===== config.mk =====
export PLATFORM = ihp-sg13g2
export DESIGN_NAME = irq_source_ctrl_flat
export DESIGN_NICKNAME = d
export VERILOG_FILES = /design/src/rtl/irq_source_ctrl_if.sv /design/src/rtl/irq_source_ctrl.sv /design/src/flat_wrapper.sv
export SDC_FILE = /design/constraint.sdc
export NUM_CORES = 1
export LEC_CHECK = 0
export ABC_AREA = 1
export BUFFER_PORTS_ARGS = -buffer_cell sg13g2_buf_1
export CAP_MARGIN = 20
export CORE_MARGIN = 20
export CORE_UTILIZATION = 60
export DETAILED_ROUTE_END_ITERATION = 6
export PLACE_DENSITY = 0.93
export SETUP_SLACK_MARGIN = 0.1
export SLEW_MARGIN = 40
export SYNTH_ARGS = -nofsm -noshare
export SYNTH_HDL_FRONTEND = slang
export SYNTH_SLANG_ARGS = --single-unit

===== constraint.sdc =====
create_clock -name clk -period 3.3 [get_ports clk]
set_input_delay 0.66 -clock clk [delete_from_list [all_inputs] [get_ports clk]]
set_output_delay 0.66 -clock clk [all_outputs]
set_load 0.05 [all_outputs]

===== src/rtl/irq_source_ctrl_if.sv =====
// Word-wide register access port between the data-memory decode and the
// interrupt source controller.
interface irq_source_ctrl_if;
    logic        bus_sel;
    logic        bus_wr;
    logic [4:0]  bus_addr;
    logic [31:0] bus_wdata;
    logic [31:0] bus_rdata;
    logic        bus_rvalid;

    modport master (
        output bus_sel,
        output bus_wr,
        output bus_addr,
        output bus_wdata,
        input  bus_rdata,
        input  bus_rvalid
    );

    modport slave (
        input  bus_sel,
        input  bus_wr,
        input  bus_addr,
        input  bus_wdata,
        output bus_rdata,
        output bus_rvalid
    );
endinterface


===== src/rtl/irq_source_ctrl.sv =====
// Machine timer plus synchronized external interrupt, encoded into the 4-bit
// interrupt code sampled every cycle by the CSR block.
module irq_source_ctrl #(
    parameter int unsigned PRESCALE = 1,
    parameter bit          EXT_EDGE = 1'b1
) (
    input  logic               clk,
    input  logic               rst,
    input  logic               ext_irq,
    irq_source_ctrl_if.slave   bus,
    output logic [3:0]         interrupt
);

    localparam logic [15:0] PreMax = 16'(PRESCALE - 1);

    localparam logic [2:0] AddrMtimeLo = 3'd0;
    localparam logic [2:0] AddrMtimeHi = 3'd1;
    localparam logic [2:0] AddrCmpLo   = 3'd2;
    localparam logic [2:0] AddrCmpHi   = 3'd3;
    localparam logic [2:0] AddrStatus  = 3'd4;
    localparam logic [2:0] AddrCtrl    = 3'd5;

    logic [15:0] cnt_q, cnt_d;
    logic [63:0] mtime_q, mtime_d;
    logic [63:0] cmp_q, cmp_d;
    logic [31:0] shadow_q, shadow_d;
    logic [2:0]  ctrl_q, ctrl_d;
    logic        pend_q, pend_d;
    logic        tp_q;
    logic        sync1_q, sync2_q, sync3_q;
    logic [31:0] rdata_q, rdata_d;
    logic        rvalid_q;
    logic [3:0]  irq_q, irq_d;

    logic        wr_en, rd_en, ext_pend, unused_addr;
    logic [2:0]  word;

    assign wr_en       = bus.bus_sel & bus.bus_wr;
    assign rd_en       = bus.bus_sel & ~bus.bus_wr;
    assign word        = bus.bus_addr[4:2];
    assign unused_addr = ^bus.bus_addr[1:0];

    // Level mode bypasses the pending latch so latency stays at the two sync flops.
    assign ext_pend = EXT_EDGE ? pend_q : sync2_q;

    always_comb begin
        cnt_d    = cnt_q;
        mtime_d  = mtime_q;
        cmp_d    = cmp_q;
        ctrl_d   = ctrl_q;
        shadow_d = shadow_q;
        pend_d   = pend_q;
        rdata_d  = rdata_q;

        if (ctrl_q[0]) begin
            if (cnt_q == PreMax) begin
                cnt_d   = '0;
                mtime_d = mtime_q + 64'd1;
            end else begin
                cnt_d = cnt_q + 16'd1;
            end
        end

        // Writes override the increment; the untouched half keeps its old value.
        if (wr_en) begin
            case (word)
                AddrMtimeLo: begin
                    mtime_d = {mtime_q[63:32], bus.bus_wdata};
                    cnt_d   = '0;
                end
                AddrMtimeHi: begin
                    mtime_d = {bus.bus_wdata, mtime_q[31:0]};
                    cnt_d   = '0;
                end
                AddrCmpLo:  cmp_d  = {cmp_q[63:32], bus.bus_wdata};
                AddrCmpHi:  cmp_d  = {bus.bus_wdata, cmp_q[31:0]};
                AddrStatus: if (bus.bus_wdata[0]) pend_d = 1'b0;
                AddrCtrl:   ctrl_d = bus.bus_wdata[2:0];
                default: ;
            endcase
        end

        if (EXT_EDGE && sync2_q && !sync3_q) begin
            pend_d = 1'b1;
        end
        if (!EXT_EDGE) begin
            pend_d = 1'b0;
        end

        if (rd_en) begin
            case (word)
                AddrMtimeLo: begin
                    rdata_d  = mtime_q[31:0];
                    shadow_d = mtime_q[63:32];
                end
                AddrMtimeHi: rdata_d = shadow_q;
                AddrCmpLo:   rdata_d = cmp_q[31:0];
                AddrCmpHi:   rdata_d = cmp_q[63:32];
                AddrStatus:  rdata_d = {31'd0, ext_pend};
                AddrCtrl:    rdata_d = {29'd0, ctrl_q};
                default:     rdata_d = '0;
            endcase
        end
    end

    always_comb begin
        irq_d = 4'd0;
        if (ext_pend && ctrl_q[2]) begin
            irq_d = 4'd2;
        end else if (tp_q && ctrl_q[1]) begin
            irq_d = 4'd1;
        end
    end

    always_ff @(posedge clk or negedge rst) begin
        if (!rst) begin
            cnt_q    <= '0;
            mtime_q  <= '0;
            cmp_q    <= '1;
            shadow_q <= '0;
            ctrl_q   <= 3'b111;
            pend_q   <= 1'b0;
            tp_q     <= 1'b0;
            sync1_q  <= 1'b0;
            sync2_q  <= 1'b0;
            sync3_q  <= 1'b0;
            rdata_q  <= '0;
            rvalid_q <= 1'b0;
            irq_q    <= '0;
        end else begin
            cnt_q    <= cnt_d;
            mtime_q  <= mtime_d;
            cmp_q    <= cmp_d;
            shadow_q <= shadow_d;
            ctrl_q   <= ctrl_d;
            pend_q   <= pend_d;
            tp_q     <= (mtime_q >= cmp_q);
            sync1_q  <= ext_irq;
            sync2_q  <= sync1_q;
            sync3_q  <= sync2_q;
            rdata_q  <= rdata_d;
            rvalid_q <= rd_en;
            irq_q    <= irq_d;
        end
    end

    assign bus.bus_rdata  = rdata_q;
    assign bus.bus_rvalid = rvalid_q;
    assign interrupt      = irq_q;

endmodule


===== src/flat_wrapper.sv =====
// flat-port wrapper written by rule: the top's interface ports become plain ports
module irq_source_ctrl_flat 
#(
    parameter int unsigned PRESCALE = 1,
    parameter bit          EXT_EDGE = 1'b1
)
  (clk, rst, ext_irq, interrupt, bus_bus_sel, bus_bus_wr, bus_bus_addr, bus_bus_wdata, bus_bus_rdata, bus_bus_rvalid);
  irq_source_ctrl_if bus_i ();
  input  logic clk;
  input  logic rst;
  input  logic ext_irq;
  output logic [3:0] interrupt;
  input wire logic [$bits(bus_i.bus_sel)-1:0] bus_bus_sel;
  input wire logic [$bits(bus_i.bus_wr)-1:0] bus_bus_wr;
  input wire logic [$bits(bus_i.bus_addr)-1:0] bus_bus_addr;
  input wire logic [$bits(bus_i.bus_wdata)-1:0] bus_bus_wdata;
  output wire logic [$bits(bus_i.bus_rdata)-1:0] bus_bus_rdata;
  output wire logic [$bits(bus_i.bus_rvalid)-1:0] bus_bus_rvalid;
  assign bus_i.bus_sel = bus_bus_sel;
  assign bus_i.bus_wr = bus_bus_wr;
  assign bus_i.bus_addr = bus_bus_addr;
  assign bus_i.bus_wdata = bus_bus_wdata;
  assign bus_bus_rdata = bus_i.bus_rdata;
  assign bus_bus_rvalid = bus_i.bus_rvalid;
  irq_source_ctrl #(.PRESCALE(PRESCALE), .EXT_EDGE(EXT_EDGE)) u_core (.clk(clk), .rst(rst), .ext_irq(ext_irq), .bus(bus_i), .interrupt(interrupt));
endmodule

* After elaboration in Yosys (flattened, before gate mapping)
Cells that the tools add are included.
Cells by class: add/sub/neg operators 2, multipliers 0, div/mod/pow operators 0, magnitude comparators 1, eq/ne operators 7, shift operators 0, mux-type cells 16, bitwise gates (word level) 5, reductions and logical operators 15
Operators with widths (number):
- one-hot mux 64 bit (2 select lines) | 2
- two-way mux 64 bit | 3
- one-hot mux 32 bit (6 select lines) | 1
- adder 64 x 1 -> 64 bit, second input constant | 1
- greater-or-equal comparator 64 bit | 1
- two-way mux 16 bit | 4
- adder 16 x 1 -> 16 bit, second input constant | 1
- zero test 16 bit | 1
- AND reduction 3 bit | 3
- == test 3 x 2 -> 1 bit, second input constant | 2
- == test 3 bit, second input constant | 2
- nonzero test 2 bit | 3
- two-way mux 1 bit | 5
- two-way mux 4 bit | 1
- inequality test 2 bit, second input constant | 2
- AND reduction 2 bit | 2
- == test 3 x 1 -> 1 bit, second input constant | 1
- logical AND 1 bit | 3
- zero test 3 bit | 1
- inverter 1 bit | 3
- bitwise AND 1 bit | 2
- OR reduction 2 bit | 1
- zero test 1 bit | 1
Word-level totals: bits in registers 221, bits in latches 0, bits in writable memories 0, memory bits (read-only) 0, input port bits 42, output and inout bits 37, word-level logic and storage cells 61, memories kept 0

* Depth between registers and ports, before layout
Gate-level depths: netlist (run 1).
depth in word-level cells 5, mapped depth 33, gate-level depth less buffers 33

* Least setup slack after synthesis (run 1)
OpenSTA, ideal clock, no wires.
path kind register to register, start point register u_core.ctrl_q[0], end point register u_core.mtime_q[61], setup time 119 ps, arrival 1811 ps, data required time 3181 ps, setup slack 1371 ps, stages on the path, launching flop included 19, path buffers 3, clock period less this slack 1929 ps, path through dfrbpq_1 nor2_2 nand3_1 nor2b_2 nand4_1 buf_4 nor3_2 nand4_1 buf_4 nor3_2 nand4_1 buf_4 nor3_2 nand3_1 nor3_2 nand3_1 nand2_1 nand2_1 nand3_1
Between the ends: word-level cells in the longest chain between the ends 3
Ends and longest elaborated chain:
- start: declaration | line irq_source_ctrl.sv:27 | logic [2:0] ctrl_q, ctrl_d;
- start signal: assignment | line irq_source_ctrl.sv:135 | ctrl_q <= ctrl_d;
- two-way mux 64 bit * | line irq_source_ctrl.sv:55 | if (ctrl_q[0]) begin
- one-hot mux 64 bit (2 select lines) | line irq_source_ctrl.sv:66 | case (word)
- two-way mux 64 bit * | line irq_source_ctrl.sv:65 | if (wr_en) begin
- end signal: assignment | line irq_source_ctrl.sv:132 | mtime_q <= mtime_d;
- end: declaration | line irq_source_ctrl.sv:24 | logic [63:0] mtime_q, mtime_d;
Every way passes the cells marked *; elsewhere a longest branch is shown, timed or not. A chain may end at the register's enable or synchronous reset.

* Worst setup path in the final report (run 1)
start point register u_core.ctrl_q[0], end point register u_core.mtime_q[55]
The elaborated chain is that of the path after synthesis.

==> results of run 1 <==
## cells in the final DEF, fill, tap and decap left out
cell / netlist / layout
nand2_1: 276 / 276
inv_1: 237 / 237
dfrbpq_1: 219 / 219
buf_1: 78 / 206
o21ai_1: 197 / 197
nor2_1: 122 / 122
a22oi_1: 104 / 104
a21oi_1: 65 / 65
nand3_1: 59 / 59
nor3_1: 40 / 40
a221oi_1: 34 / 34
buf_16: 0 / 29
nand4_1: 14 / 14
a21o_1: 13 / 13
nor4_1: 13 / 13
nor2_2: 13 / 13
nand2b_1: 10 / 10
inv_2: 8 / 8
nor2b_1: 7 / 7
nor3_2: 6 / 6
buf_8: 4 / 6
buf_2: 1 / 5
nand3b_1: 4 / 4
nand2_2: 4 / 4
xnor2_1: 4 / 4
mux2_1: 2 / 2
nor2b_2: 2 / 2
and3_1: 2 / 2
or2_1: 2 / 2
xor2_1: 2 / 2
tielo: 1 / 2
inv_4: 1 / 1
and2_1: 1 / 1
buf_4: 10 / 1
## final cells by class
cell class,count,area share (%)
flip-flops and latches,219,44.6
tie cells,2,0.0603
repair buffers,213,6.56
clock buffers,34,5.96
multi-input cells,996,37.2
inverters,246,5.65
## cells by family (layout without fill, tap and decap cells)
group / Yosys count / count (layout)
DFF: 219 / 219
other: 1 / 2
buffers and inverters: 339 / 493
muxes: 2 / 2
xor gates and xnor gates: 6 / 6
and+or+nand+nor: 575 / 575
AOI/OAI and AO/OA: 413 / 413
## final timing paths
| path | cells past startpoint | end | slack (ps) |
|---|---|---|---|
| setup / recovery | 18 | u_core.mtime_q[55] | 590 |
| hold / removal | 0 | u_core.sync2_q | 190 |
| setup reg to reg | 18 | u_core.mtime_q[55] | 590 |
| hold reg to reg | 0 | u_core.sync2_q | 190 |
| max in group asynchronous | 5 | u_core.cmp_q[38] | 1680 |
| min in group asynchronous | 1 | u_core.bus.bus_rdata[19] | 770 |
## critical path: cells and delay by family, from the launching register on
| kind | cells | cell delay (ps) |
|---|---|---|
| DFF | 1 | 200 |
| AOI/OAI and AO/OA | 1 | 90 |
| and+or+nand+nor | 17 | 2310 |
## power by group through the flow
stage	Combinational, uW	Clock, uW	Sequential (uW)
3_5_place_dp	1210	0	4660
2_1_floorplan	861	0	4630
4_1_cts	1230	2130	4640
6_report	1250	2130	4650
5_1_grt	1380	2220	4690
3_3_place_gp	1150	0	4630
## metrics by stage
stage / utilization (%) / hold WS (ps)
floorplan: - / 184
global placement: 64.1 / 185
detailed placement: 64.1 / 186
CTS: 68.1 / 192
global route: 68.1 / 192
finish: 68.1 / 192
## routing by layer
| metal | routed length (um) | vias to the layer above | share of wire, % |
|---|---|---|---|
| Metal4 | 4720 | 8 | 9.8 |
| Metal5 | 65 | - | 0.13 |
| Metal3 | 20500 | 764 | 43 |
| Metal1 | - | 5664 | - |
| Metal2 | 22900 | 5425 | 48 |
## sequential cells by signal, summed over array words and instances (netlist names)
| signal | cells |
|---|---|
| u_core.sync2_q | 1 |
| u_core.bus.bus_rvalid | 1 |
| u_core.sync1_q | 1 |
| u_core.interrupt | 2 |
| u_core.shadow_q | 32 |
| u_core.cnt_q | 16 |
| u_core.bus.bus_rdata | 32 |
| u_core.mtime_q | 64 |
| u_core.ext_pend | 1 |
| u_core.ctrl_q | 3 |
| u_core.tp_q | 1 |
| u_core.sync3_q | 1 |
| u_core.cmp_q | 64 |
==> qor.yml, run 1 <==
setup_path:
  cp_max_fo: 5
  crit_path_cell_trace: "nor2_2 -> nand3_1 -> nor2b_2 -> nand4_1 -> nor3_2 -> nand4_1 -> nor2_2 -> nand2b_1 -> nor2_2 -> nand2_2 -> nor2_2 -> nand2_2 -> nor3_2 -> nand2_1 -> nor2_2 -> a21oi_1 -> nand3b_1 -> nand2_1"
  start_kind: "flip-flop"
  cp_slowest_cell: "nand4_1"
  critPathMaxStageDelay_ps: 350
  cp_common_cell: "nor2_2"
  critical_path_class: "reg2reg"
  crit_required_ps: 3480
  crit_path_start: "u_core.ctrl_q[0]"
  r2r_start: "u_core.ctrl_q[0]"
  endpoint_kind: "flip-flop"
  cp_data_arrival_time_ps: 2890
grt:
  use_metal2_pct: 29.8
  grt_start_max_net_pins: 9
  grtUsagemetal3_pct: 17.6
  gr-usage-all-layers_pct: 11.6
  grt_pass1_wl_um: 74600
  overflow: 0
  grtUsagemetal4_pct: 0.521
  grt_pass1_vias: 11068
  antenna_found_initial: 0
  busiest_layer: "Metal2"
yosys:
  yosys-top-cells-area: "dfrbpq_1 (49%), nand2_1 (9.2%), o21ai_1 (8.2%)"
  ys_seq_area_share_pct: 49.1
  netlist_area_mm2: 0.0218
  ys_top_cells_by_count: "nand2_1 (276), inv_1 (237), dfrbpq_1 (219)"
  syn_area_per_cell_um2: 14.0
  synth_top_area_cell: "dfrbpq_1"
  ys_ff_latch: 219
  synthMuxAreaShare_pct: 0.166
  synth_warnings: 1
  ys_types: 33
  synth-compound-area-share_pct: 19.1
  synth_top_flop_cell: "dfrbpq_1"
  yosysTopAreaCellShare_pct: 49.1
  synth_comb_area_leader: "simple AND/OR/NAND/NOR gates"
  syn_inst: 1555
  synth_xor_area_share_pct: 0.399
  yosys.area_share.simple_pct: 21.3
  synth_most_common_cell: "nand2_1"
floorplanning:
  rows: 49
  die_w_um: 231
  nWellTaps: 0
  io_pins: 79
  core_mm2: 0.0353
  die-area_mm2: 0.0533
  fp.dieH_um: 231
  initial_core_util_pct: 61.9
clock_network:
  cts_tree: "built"
  postCtsSetupBuffers: 0
  numClockSinks: 219
  cts_buffers: 33
  h-tree-depth: 2
  clockRootBuffer: "buf_8"
  clockBufferDepth: 3
  cts_resized: 0
  clk-insertion-delay-late_ps: 300
  cts_hold_buffers: 0
  clkTransAtPathRegs_ps: 30
sta:
  fin_crit_sh_pct: 82.2
  tns_ps: 0
  final_max_slew_viol_count: 0
  tightest_slew_ps: 389
  slew_headroom_pct: 84.5
  finalCriticalPeriod_ps: 2710
  fmax_mhz: 369
  fanout_violations: 0
  setup_viol: 0
  setup_ws_ps: 587
  hold_viol: 0
  rsz0062_at_grt: "false"
  finClkSkew_ps: 5.00
detailed_routing:
  drt_first_iter_violations: 1003
  vias: 11861
  firstDrtPassIters: 5
  wl_um: 48200
  drtAntennaViolNets: 0
  post_drt_wl_per_cell_um: 28.2
  remaining_drc_errors: 0
  vias_per_cell: 6.94
final_layout:
  num-fill-cells: 1621
  multi_input_area_mm2: 0.00894
  layout.area.seq_mm2: 0.0107
  drive_above_1_share_pct: 4.39
  final_cells: 1710
  final_nets: 1753
  area_growth_pct: 10.1
  stdcell_area_mm2: 0.0241
  n_antenna_cell: 0
placed_design:
  dpl_cell_area_mm2: 0.0226
  dpl.cell_count: 1676
  port_buffers: 74
  post-place-ws_ps: 653
  dp_hpwl_um: 37000
  place_congestion: 0.505
pwr:
  power.density_mw_per_mm2: 334
  peakVddDrop_mv: 7.41
  seqPwrFrac_pct: 57.8
  clkPwrFrac_pct: 26.6
  p_sw_uw: 1900
  leakagePower_uw: 0.860
  fin_total_pwr_uw: 8030
  p_sw_share_pct: 23.7
  comb_power_share_pct: 15.6
  p_int_uw: 6130
worst_hold_path:
  hp-start: "u_core.sync1_q"
  hold_class: "reg2reg"
run:
  max_cap_violations: 0
run_status:
  status: "complete, no violations"
Power figures use the tool's default switching activity.
==> inputs of run 2 (changes only) <==
CORE_UTILIZATION = 55   (was 60)
PLACE_DENSITY = 0.91   (was 0.93)
clock period = 2.47 ns   (was 3.3 ns; I/O delays follow)
==> run 2 against run 1 <==
Effect of this change: via count rose by 3.0%; final area is 2.1% higher; flip-flop and latch count is the same; combinational power is 38% higher; register-to-register slack worse by 570 ps; first-iteration DRC count is 15% higher; clock-buffer cell count unchanged; setup slack lost 570 ps; clock skew up 3.7 ps; critical endpoint is now u_core.mtime_q[60]; highest routed layer unchanged.
==> qor.yml, run 2 (synthesized netlist as in run 1, its figures left out) <==
final_layout:
  final_nets: 1796  # was 1,753
  final_cell_mix: "nand2_1 (271), buf_1 (231), inv_1 (230), dfrbpq_1 (209), o21ai_1 (197)"  # was nand2_1 (276), inv_1 (237), dfrbpq_1 (219), buf_1 (206), o21ai_1 (197)
  top_regs: "u_core.cmp_q x64, u_core.mtime_q x64"  # unchanged
  final_common_cell: "nand2_1"  # unchanged
  drive_above_1_share_pct: 6.85  # was 4.39%
  area_growth_pct: 12.4  # was 10.1%
  n_antenna_cell: 0  # unchanged
  stdcell_area_mm2: 0.0245  # was 0.0241 mm^2
  num-fill-cells: 1859  # was 1,621
grt:
  grt_start_max_net_pins: 9  # unchanged
  gr-usage-all-layers_pct: 11.1  # was 11.6%
  grt_pass1_vias: 11367  # was 11,068
  grt_pass1_wl_um: 77400  # was 74,600 um
  antenna_found_initial: 0  # unchanged
  overflow: 0  # unchanged
sta:
  setup_ws_ps: 18.6  # was 587 ps
  finalCriticalPeriod_ps: 2450  # was 2710 ps
  tns_ps: 0  # unchanged
  timing.hold.ws_ps: 191  # was 192 ps
  rsz0062_at_grt: "true"  # was false
  fanout_violations: 0  # unchanged
  fmax_mhz: 408  # was 369 MHz
  final_max_slew_viol_count: 0  # unchanged
  setup_viol: 0  # unchanged
  fin_crit_sh_pct: 99.2  # was 82.2%
  hold_viol: 0  # unchanged
  tightest_slew_ps: 443  # was 389 ps
  finClkSkew_ps: 8.73  # was 5.00 ps
  slew_headroom_pct: 82.3  # was 84.5%
setup_path:
  r2r_slack_ps: 20  # was 590 ps
  crit_required_ps: 2650  # was 3480 ps
  critPathMaxStageDelay_ps: 190  # was 350 ps
  cp_max_fo: 5  # unchanged
  cp_common_cell: "nand4_1"  # was nor2_2
  critical_path_class: "reg2reg"  # unchanged
  endpoint_kind: "flip-flop"  # unchanged
  cp_slowest_cell: "dfrbpq_2"  # was nand4_1
  start_kind: "flip-flop"  # unchanged
  crit_path_cell_trace: "nor2_2 -> nand3_1 -> nor2b_2 -> nand4_1 -> buf_2 -> nor3_2 -> buf_1 -> nand4_1 -> buf_4 -> nor3_2 -> nand4_1 -> nor3_2 -> buf_8 -> nand4_1 -> nor2_2 -> buf_1 -> nand3_1 -> nand3_1 -> nand2_1"  # was nor2_2 -> nand3_1 -> nor2b_2 -> nand4_1 -> nor3_2 -> nand4_1 -> nor2_2 -> nand2b_1 -> nor2_2 -> nand2_2 -> nor2_2 -> nand2_2 -> nor3_2 -> nand2_1 -> nor2_2 -> a21oi_1 -> nand3b_1 -> nand2_1
  worstRegToRegCells: 19  # was 18
  cp_data_arrival_time_ps: 2630  # was 2890 ps
placed_design:
  dp_hpwl_um: 38200  # was 37,000 um
  port_buffers: 74  # unchanged
  place_congestion: 0.489  # was 0.505
  post-place-ws_ps: 108  # was 653 ps
  dpl_cell_area_mm2: 0.0228  # was 0.0226 mm^2
detailed_routing:
  metal4_length_um: 4570  # was 4720 um
  drt_first_iter_violations: 1155  # was 1,003
  metal3_length_um: 21100  # was 20,500 um
  post_drt_wl_per_cell_um: 28.7  # was 28.2 um
  wl_um: 50300  # was 48,200 um
  remaining_drc_errors: 0  # unchanged
  firstDrtPassIters: 5  # unchanged
  vias: 12221  # was 11,861
  drtAntennaViolNets: 0  # unchanged
  wl_metal2_um: 24600  # was 22,900 um
  vias_per_cell: 6.97  # was 6.94
worst_hold_path:
  worstHoldPathCells: 0  # unchanged
  hold_class: "reg2reg"  # unchanged
clock_network:
  cts_buffers: 33  # unchanged
  h-tree-depth: 2  # unchanged
  clk-insertion-delay-late_ps: 300  # about the same
  clockBufferDepth: 3  # unchanged
  clkTransAtPathRegs_ps: 30  # about the same
  cts_hold_buffers: 0  # unchanged
  numClockSinks: 219  # unchanged
  cts_tree: "built"  # unchanged
  clockRootBuffer: "buf_8"  # unchanged
floorplanning:
  fp.dieH_um: 239  # was 231 um
  die_w_um: 239  # was 231 um
  die-area_mm2: 0.0573  # was 0.0533 mm^2
  core_mm2: 0.0391  # was 0.0353 mm^2
  io_pins: 79  # unchanged
  nWellTaps: 0  # unchanged
  initial_core_util_pct: 55.9  # was 61.9%
  rows: 52  # was 49
pwr:
  peakVddDrop_mv: 6.62  # was 7.41 mV
  leakagePower_uw: 1.08  # was 0.860 uW
  power.density_mw_per_mm2: 439  # was 334 mW/mm^2
run:
  max_cap_violations: 0  # unchanged
run_status:
  status: "complete, no violations"  # unchanged
[run 2: cell type report]
type / count / area, um^2 / area share [%]
Clock buffer: 34 / 1430 / 5.84
Inverter: 246 / 1370 / 5.59
Multi-Input combinational cell: 996 / 8980 / 36.6
Sequential cell: 219 / 10700 / 43.8
Tie cell: 2 / 14.5 / 0.0591
Timing Repair Buffer: 256 / 2010 / 8.17
[run 2: worst max-delay path, delay by kind of cell (launching register included)]
| family | cells | cell delay [ps] |
|---|---|---|
| AND/OR/NAND/NOR | 14 | 1570 |
| buffers and inverters | 5 | 580 |
| flip-flops | 1 | 190 |
[run 2: path summary, 6_finish.rpt]
kind / from / to
max: u_core.cnt_q[3] / u_core.mtime_q[60]
min: u_core.sync1_q / u_core.sync2_q
max reg2reg: u_core.cnt_q[3] / u_core.mtime_q[60]
min reg2reg: u_core.sync1_q / u_core.sync2_q
max in group asynchronous: rst / u_core.mtime_q[39]
min in group asynchronous: rst / u_core.bus.bus_rdata[17]
[run 2: repair_timing]
item,in CTS,in global routing
endpoints found under the hold margin,0,0
setup buffers,0,25
gates resized for setup,0,27
pin swaps,0,21
setup endpoints to repair,2,21
[run 2: power by group]
| group | switching, uW | total, uW | internal, uW |
|---|---|---|---|
| sequential | 426 | 6220 | 5790 |
| clock | 1000 | 2850 | 1840 |
| combinational | 1140 | 1720 | 575 |
[run 2: metrics by stage]
stage	util, %	power, uW	std cells
after global placement	58.5	7750	1694
after detailed placement	58.5	7860	1694
after CTS	62.1	10700	1728
after global routing	62.8	11100	1753
after floorplan	-	7330	1556
final	62.8	10800	1753
[run 2: metal layers]
metal   track usage, %  vias up  share of wire (%)
Metal1               -     5759                  -
Metal2            28.7     5651                 49
Metal3            16.7      791                 42
Metal4           0.552       20                9.1
Metal5               0        -               0.27
==> inputs of run 3 (changes only) <==
CORE_UTILIZATION = 40   (was 55)
PLACE_DENSITY = 0.72   (was 0.91)
==> run 3 against run 2 <==
Effect of this change: combinational power down 2%; die area up 31%; clock skew about the same; highest routed layer unchanged.
==> qor.yml, run 3 (synthesized netlist as in run 1, its figures left out) <==
worst_hold_path:
  hold_class: "reg2reg"  # unchanged
  worstHoldPathCells: 0  # unchanged
pwr:
  fin_total_pwr_uw: 10800  # about the same
  leakagePower_uw: 1.95  # was 1.08 uW
  power.density_mw_per_mm2: 436  # was 439 mW/mm^2
  peakVddDrop_mv: 10.3  # was 6.62 mV
clock_network:
  clkTransAtPathRegs_ps: 30  # about the same
  clk-insertion-delay-late_ps: 310  # was 300 ps
  clockBufferDepth: 3  # unchanged
  cts_tree: "built"  # unchanged
  h-tree-depth: 2  # unchanged
  cts_buffers: 33  # unchanged
  clockRootBuffer: "buf_8"  # unchanged
  numClockSinks: 219  # unchanged
placed_design:
  post-place-ws_ps: 55.4  # was 108 ps
  place_congestion: 0.491  # was 0.489
  dp_hpwl_um: 39500  # was 38,200 um
  port_buffers: 74  # unchanged
  dpl_cell_area_mm2: 0.0229  # was 0.0228 mm^2
final_layout:
  area_growth_pct: 12.8  # was 12.4%
  final_common_cell: "nand2_1"  # unchanged
  final_nets: 1807  # was 1,796
  final_cell_mix: "nand2_1 (269), buf_1 (244), inv_1 (232), dfrbpq_1 (204), o21ai_1 (197)"  # was nand2_1 (271), buf_1 (231), inv_1 (230), dfrbpq_1 (209), o21ai_1 (197)
  stdcell_area_mm2: 0.0246  # was 0.0245 mm^2
  n_antenna_cell: 0  # unchanged
  num-fill-cells: 3237  # was 1,859
  top_regs: "u_core.cmp_q x64, u_core.mtime_q x64"  # unchanged
  drive_above_1_share_pct: 6.92  # was 6.85%
setup_path:
  endpoint: "u_core.mtime_q[60]"  # unchanged
  critical_path_class: "reg2reg"  # unchanged
  worstRegToRegCells: 18  # was 19
  crit_path_cell_trace: "nor2_2 -> nand3_1 -> nor2b_2 -> nand4_1 -> buf_2 -> nor3_2 -> nand4_1 -> buf_1 -> nor3_2 -> nand4_1 -> nor3_2 -> buf_8 -> nand4_1 -> nor2_2 -> buf_1 -> nand3_1 -> nand3_1 -> nand2_1"  # was nor2_2 -> nand3_1 -> nor2b_2 -> nand4_1 -> buf_2 -> nor3_2 -> buf_1 -> nand4_1 -> buf_4 -> nor3_2 -> nand4_1 -> nor3_2 -> buf_8 -> nand4_1 -> nor2_2 -> buf_1 -> nand3_1 -> nand3_1 -> nand2_1
  cp_slowest_cell: "nand4_1"  # was dfrbpq_2
  r2r_start: "u_core.cnt_q[3]"  # unchanged
  cp_data_arrival_time_ps: 2500  # was 2630 ps
  crit_required_ps: 2650  # about the same
  r2r_slack_ps: 150  # was 20 ps
  critPathMaxStageDelay_ps: 200  # was 190 ps
  cp_max_fo: 4  # was 5
  crit_path_start: "u_core.cnt_q[3]"  # unchanged
  endpoint_kind: "flip-flop"  # unchanged
  cp_common_cell: "nand4_1"  # unchanged
  start_kind: "flip-flop"  # unchanged
  reg2reg_to: "u_core.mtime_q[60]"  # unchanged
detailed_routing:
  post_drt_wl_per_cell_um: 28.2  # was 28.7 um
  wl_metal2_um: 25200  # was 24,600 um
  metal4_length_um: 2360  # was 4570 um
  drtAntennaViolNets: 0  # unchanged
  wl_um: 49800  # was 50,300 um
  vias_per_cell: 6.57  # was 6.97
  metal3_length_um: 22300  # was 21,100 um
  drt_first_iter_violations: 804  # was 1,155
  remaining_drc_errors: 0  # unchanged
  vias: 11587  # was 12,221
  firstDrtPassIters: 4  # was 5
sta:
  final_max_slew_viol_count: 0  # unchanged
  setup_viol: 0  # unchanged
  tightest_slew_ps: 624  # was 443 ps
  tns_ps: 0  # unchanged
  finClkSkew_ps: 8.41  # was 8.73 ps
  setup_ws_ps: 151  # was 18.6 ps
  hold_viol: 0  # unchanged
  slew_headroom_pct: 75.1  # was 82.3%
  rsz0062_at_grt: "true"  # unchanged
  fin_crit_sh_pct: 93.9  # was 99.2%
  finalCriticalPeriod_ps: 2320  # was 2450 ps
  fanout_violations: 0  # unchanged
  fmax_mhz: 431  # was 408 MHz
floorplanning:
  nWellTaps: 0  # unchanged
  initial_core_util_pct: 40.6  # was 55.9%
  core_mm2: 0.0538  # was 0.0391 mm^2
  io_pins: 79  # unchanged
  die_w_um: 274  # was 239 um
  die-area_mm2: 0.0749  # was 0.0573 mm^2
  fp.dieH_um: 274  # was 239 um
  rows: 61  # was 52
grt:
  grt_pass1_vias: 11326  # was 11,367
  antenna_found_initial: 0  # unchanged
  gr-usage-all-layers_pct: 8.49  # was 11.1%
  overflow: 0  # unchanged
  grt_pass1_wl_um: 76600  # was 77,400 um
  grt_start_max_net_pins: 9  # unchanged
run_status:
  status: "complete, no violations"  # unchanged
run:
  max_cap_violations: 0  # unchanged
## run 3: final cells by class
| class | count | area [um^2] | share of cell area (%) |
|---|---|---|---|
| Tie cell | 2 | 14.5 | 0.0589 |
| Inverter | 246 | 1370 | 5.55 |
| Clock buffer | 34 | 1430 | 5.82 |
| Sequential cell | 219 | 10800 | 43.6 |
| Timing Repair Buffer | 267 | 2090 | 8.50 |
| Multi-Input combinational cell | 996 | 8980 | 36.4 |
## run 3: repair_timing
item	4_1_cts	5_1_grt
hold buffers	0	0
resized for setup	3	31
setup buffers	10	13
setup endpoints to repair	2	22
pin swaps	8	17
## run 3: stage by stage
| stage | instances | hold WS, ps | utilization (%) |
|---|---|---|---|
| 3_3_place_gp | 1706 | 186 | 42.6 |
| 4_1_cts | 1751 | 191 | 45.5 |
| 6_report | 1764 | 191 | 45.8 |
| 2_1_floorplan | 1556 | 184 | - |
| 5_1_grt | 1764 | 195 | 45.8 |
| 3_5_place_dp | 1707 | 184 | 42.7 |
## run 3: critical path: cells and delay by family, from the launching register on
family	cells	cell delay, ps
flip-flops	1	190
AND/OR/NAND/NOR	14	1580
buffers and inverters	4	430
## run 3: worst min path at each step
| stage | from | to | slack, ps |
|---|---|---|---|
| after floorplan | u_core.sync1_q | u_core.sync2_q | 180 |
| after global placement | u_core.sync1_q | u_core.sync2_q | 190 |
| after detailed placement | u_core.sync1_q | u_core.sync2_q | 180 |
| after CTS | u_core.sync1_q | u_core.sync2_q | 190 |
| after global routing | u_core.sync1_q | u_core.sync2_q | 200 |
| final | u_core.sync1_q | u_core.sync2_q | 190 |
## run 3: routing by layer
metal / share of wire [%] / GRT usage, % / vias to the layer above
Metal1: - / - / 5785
Metal5: 0.020 / 0 / -
Metal4: 4.7 / 0.199 / 3
Metal2: 50 / 21.0 / 5396
Metal3: 45 / 13.6 / 403
## run 3: where the power goes
| part | total [uW] | switching (uW) | internal, uW |
|---|---|---|---|
| sequential | 6200 | 406 | 5790 |
| clock | 2870 | 1030 | 1840 |
| combinational | 1680 | 1100 | 583 |
| total | 10800 | 2530 | 8220 |
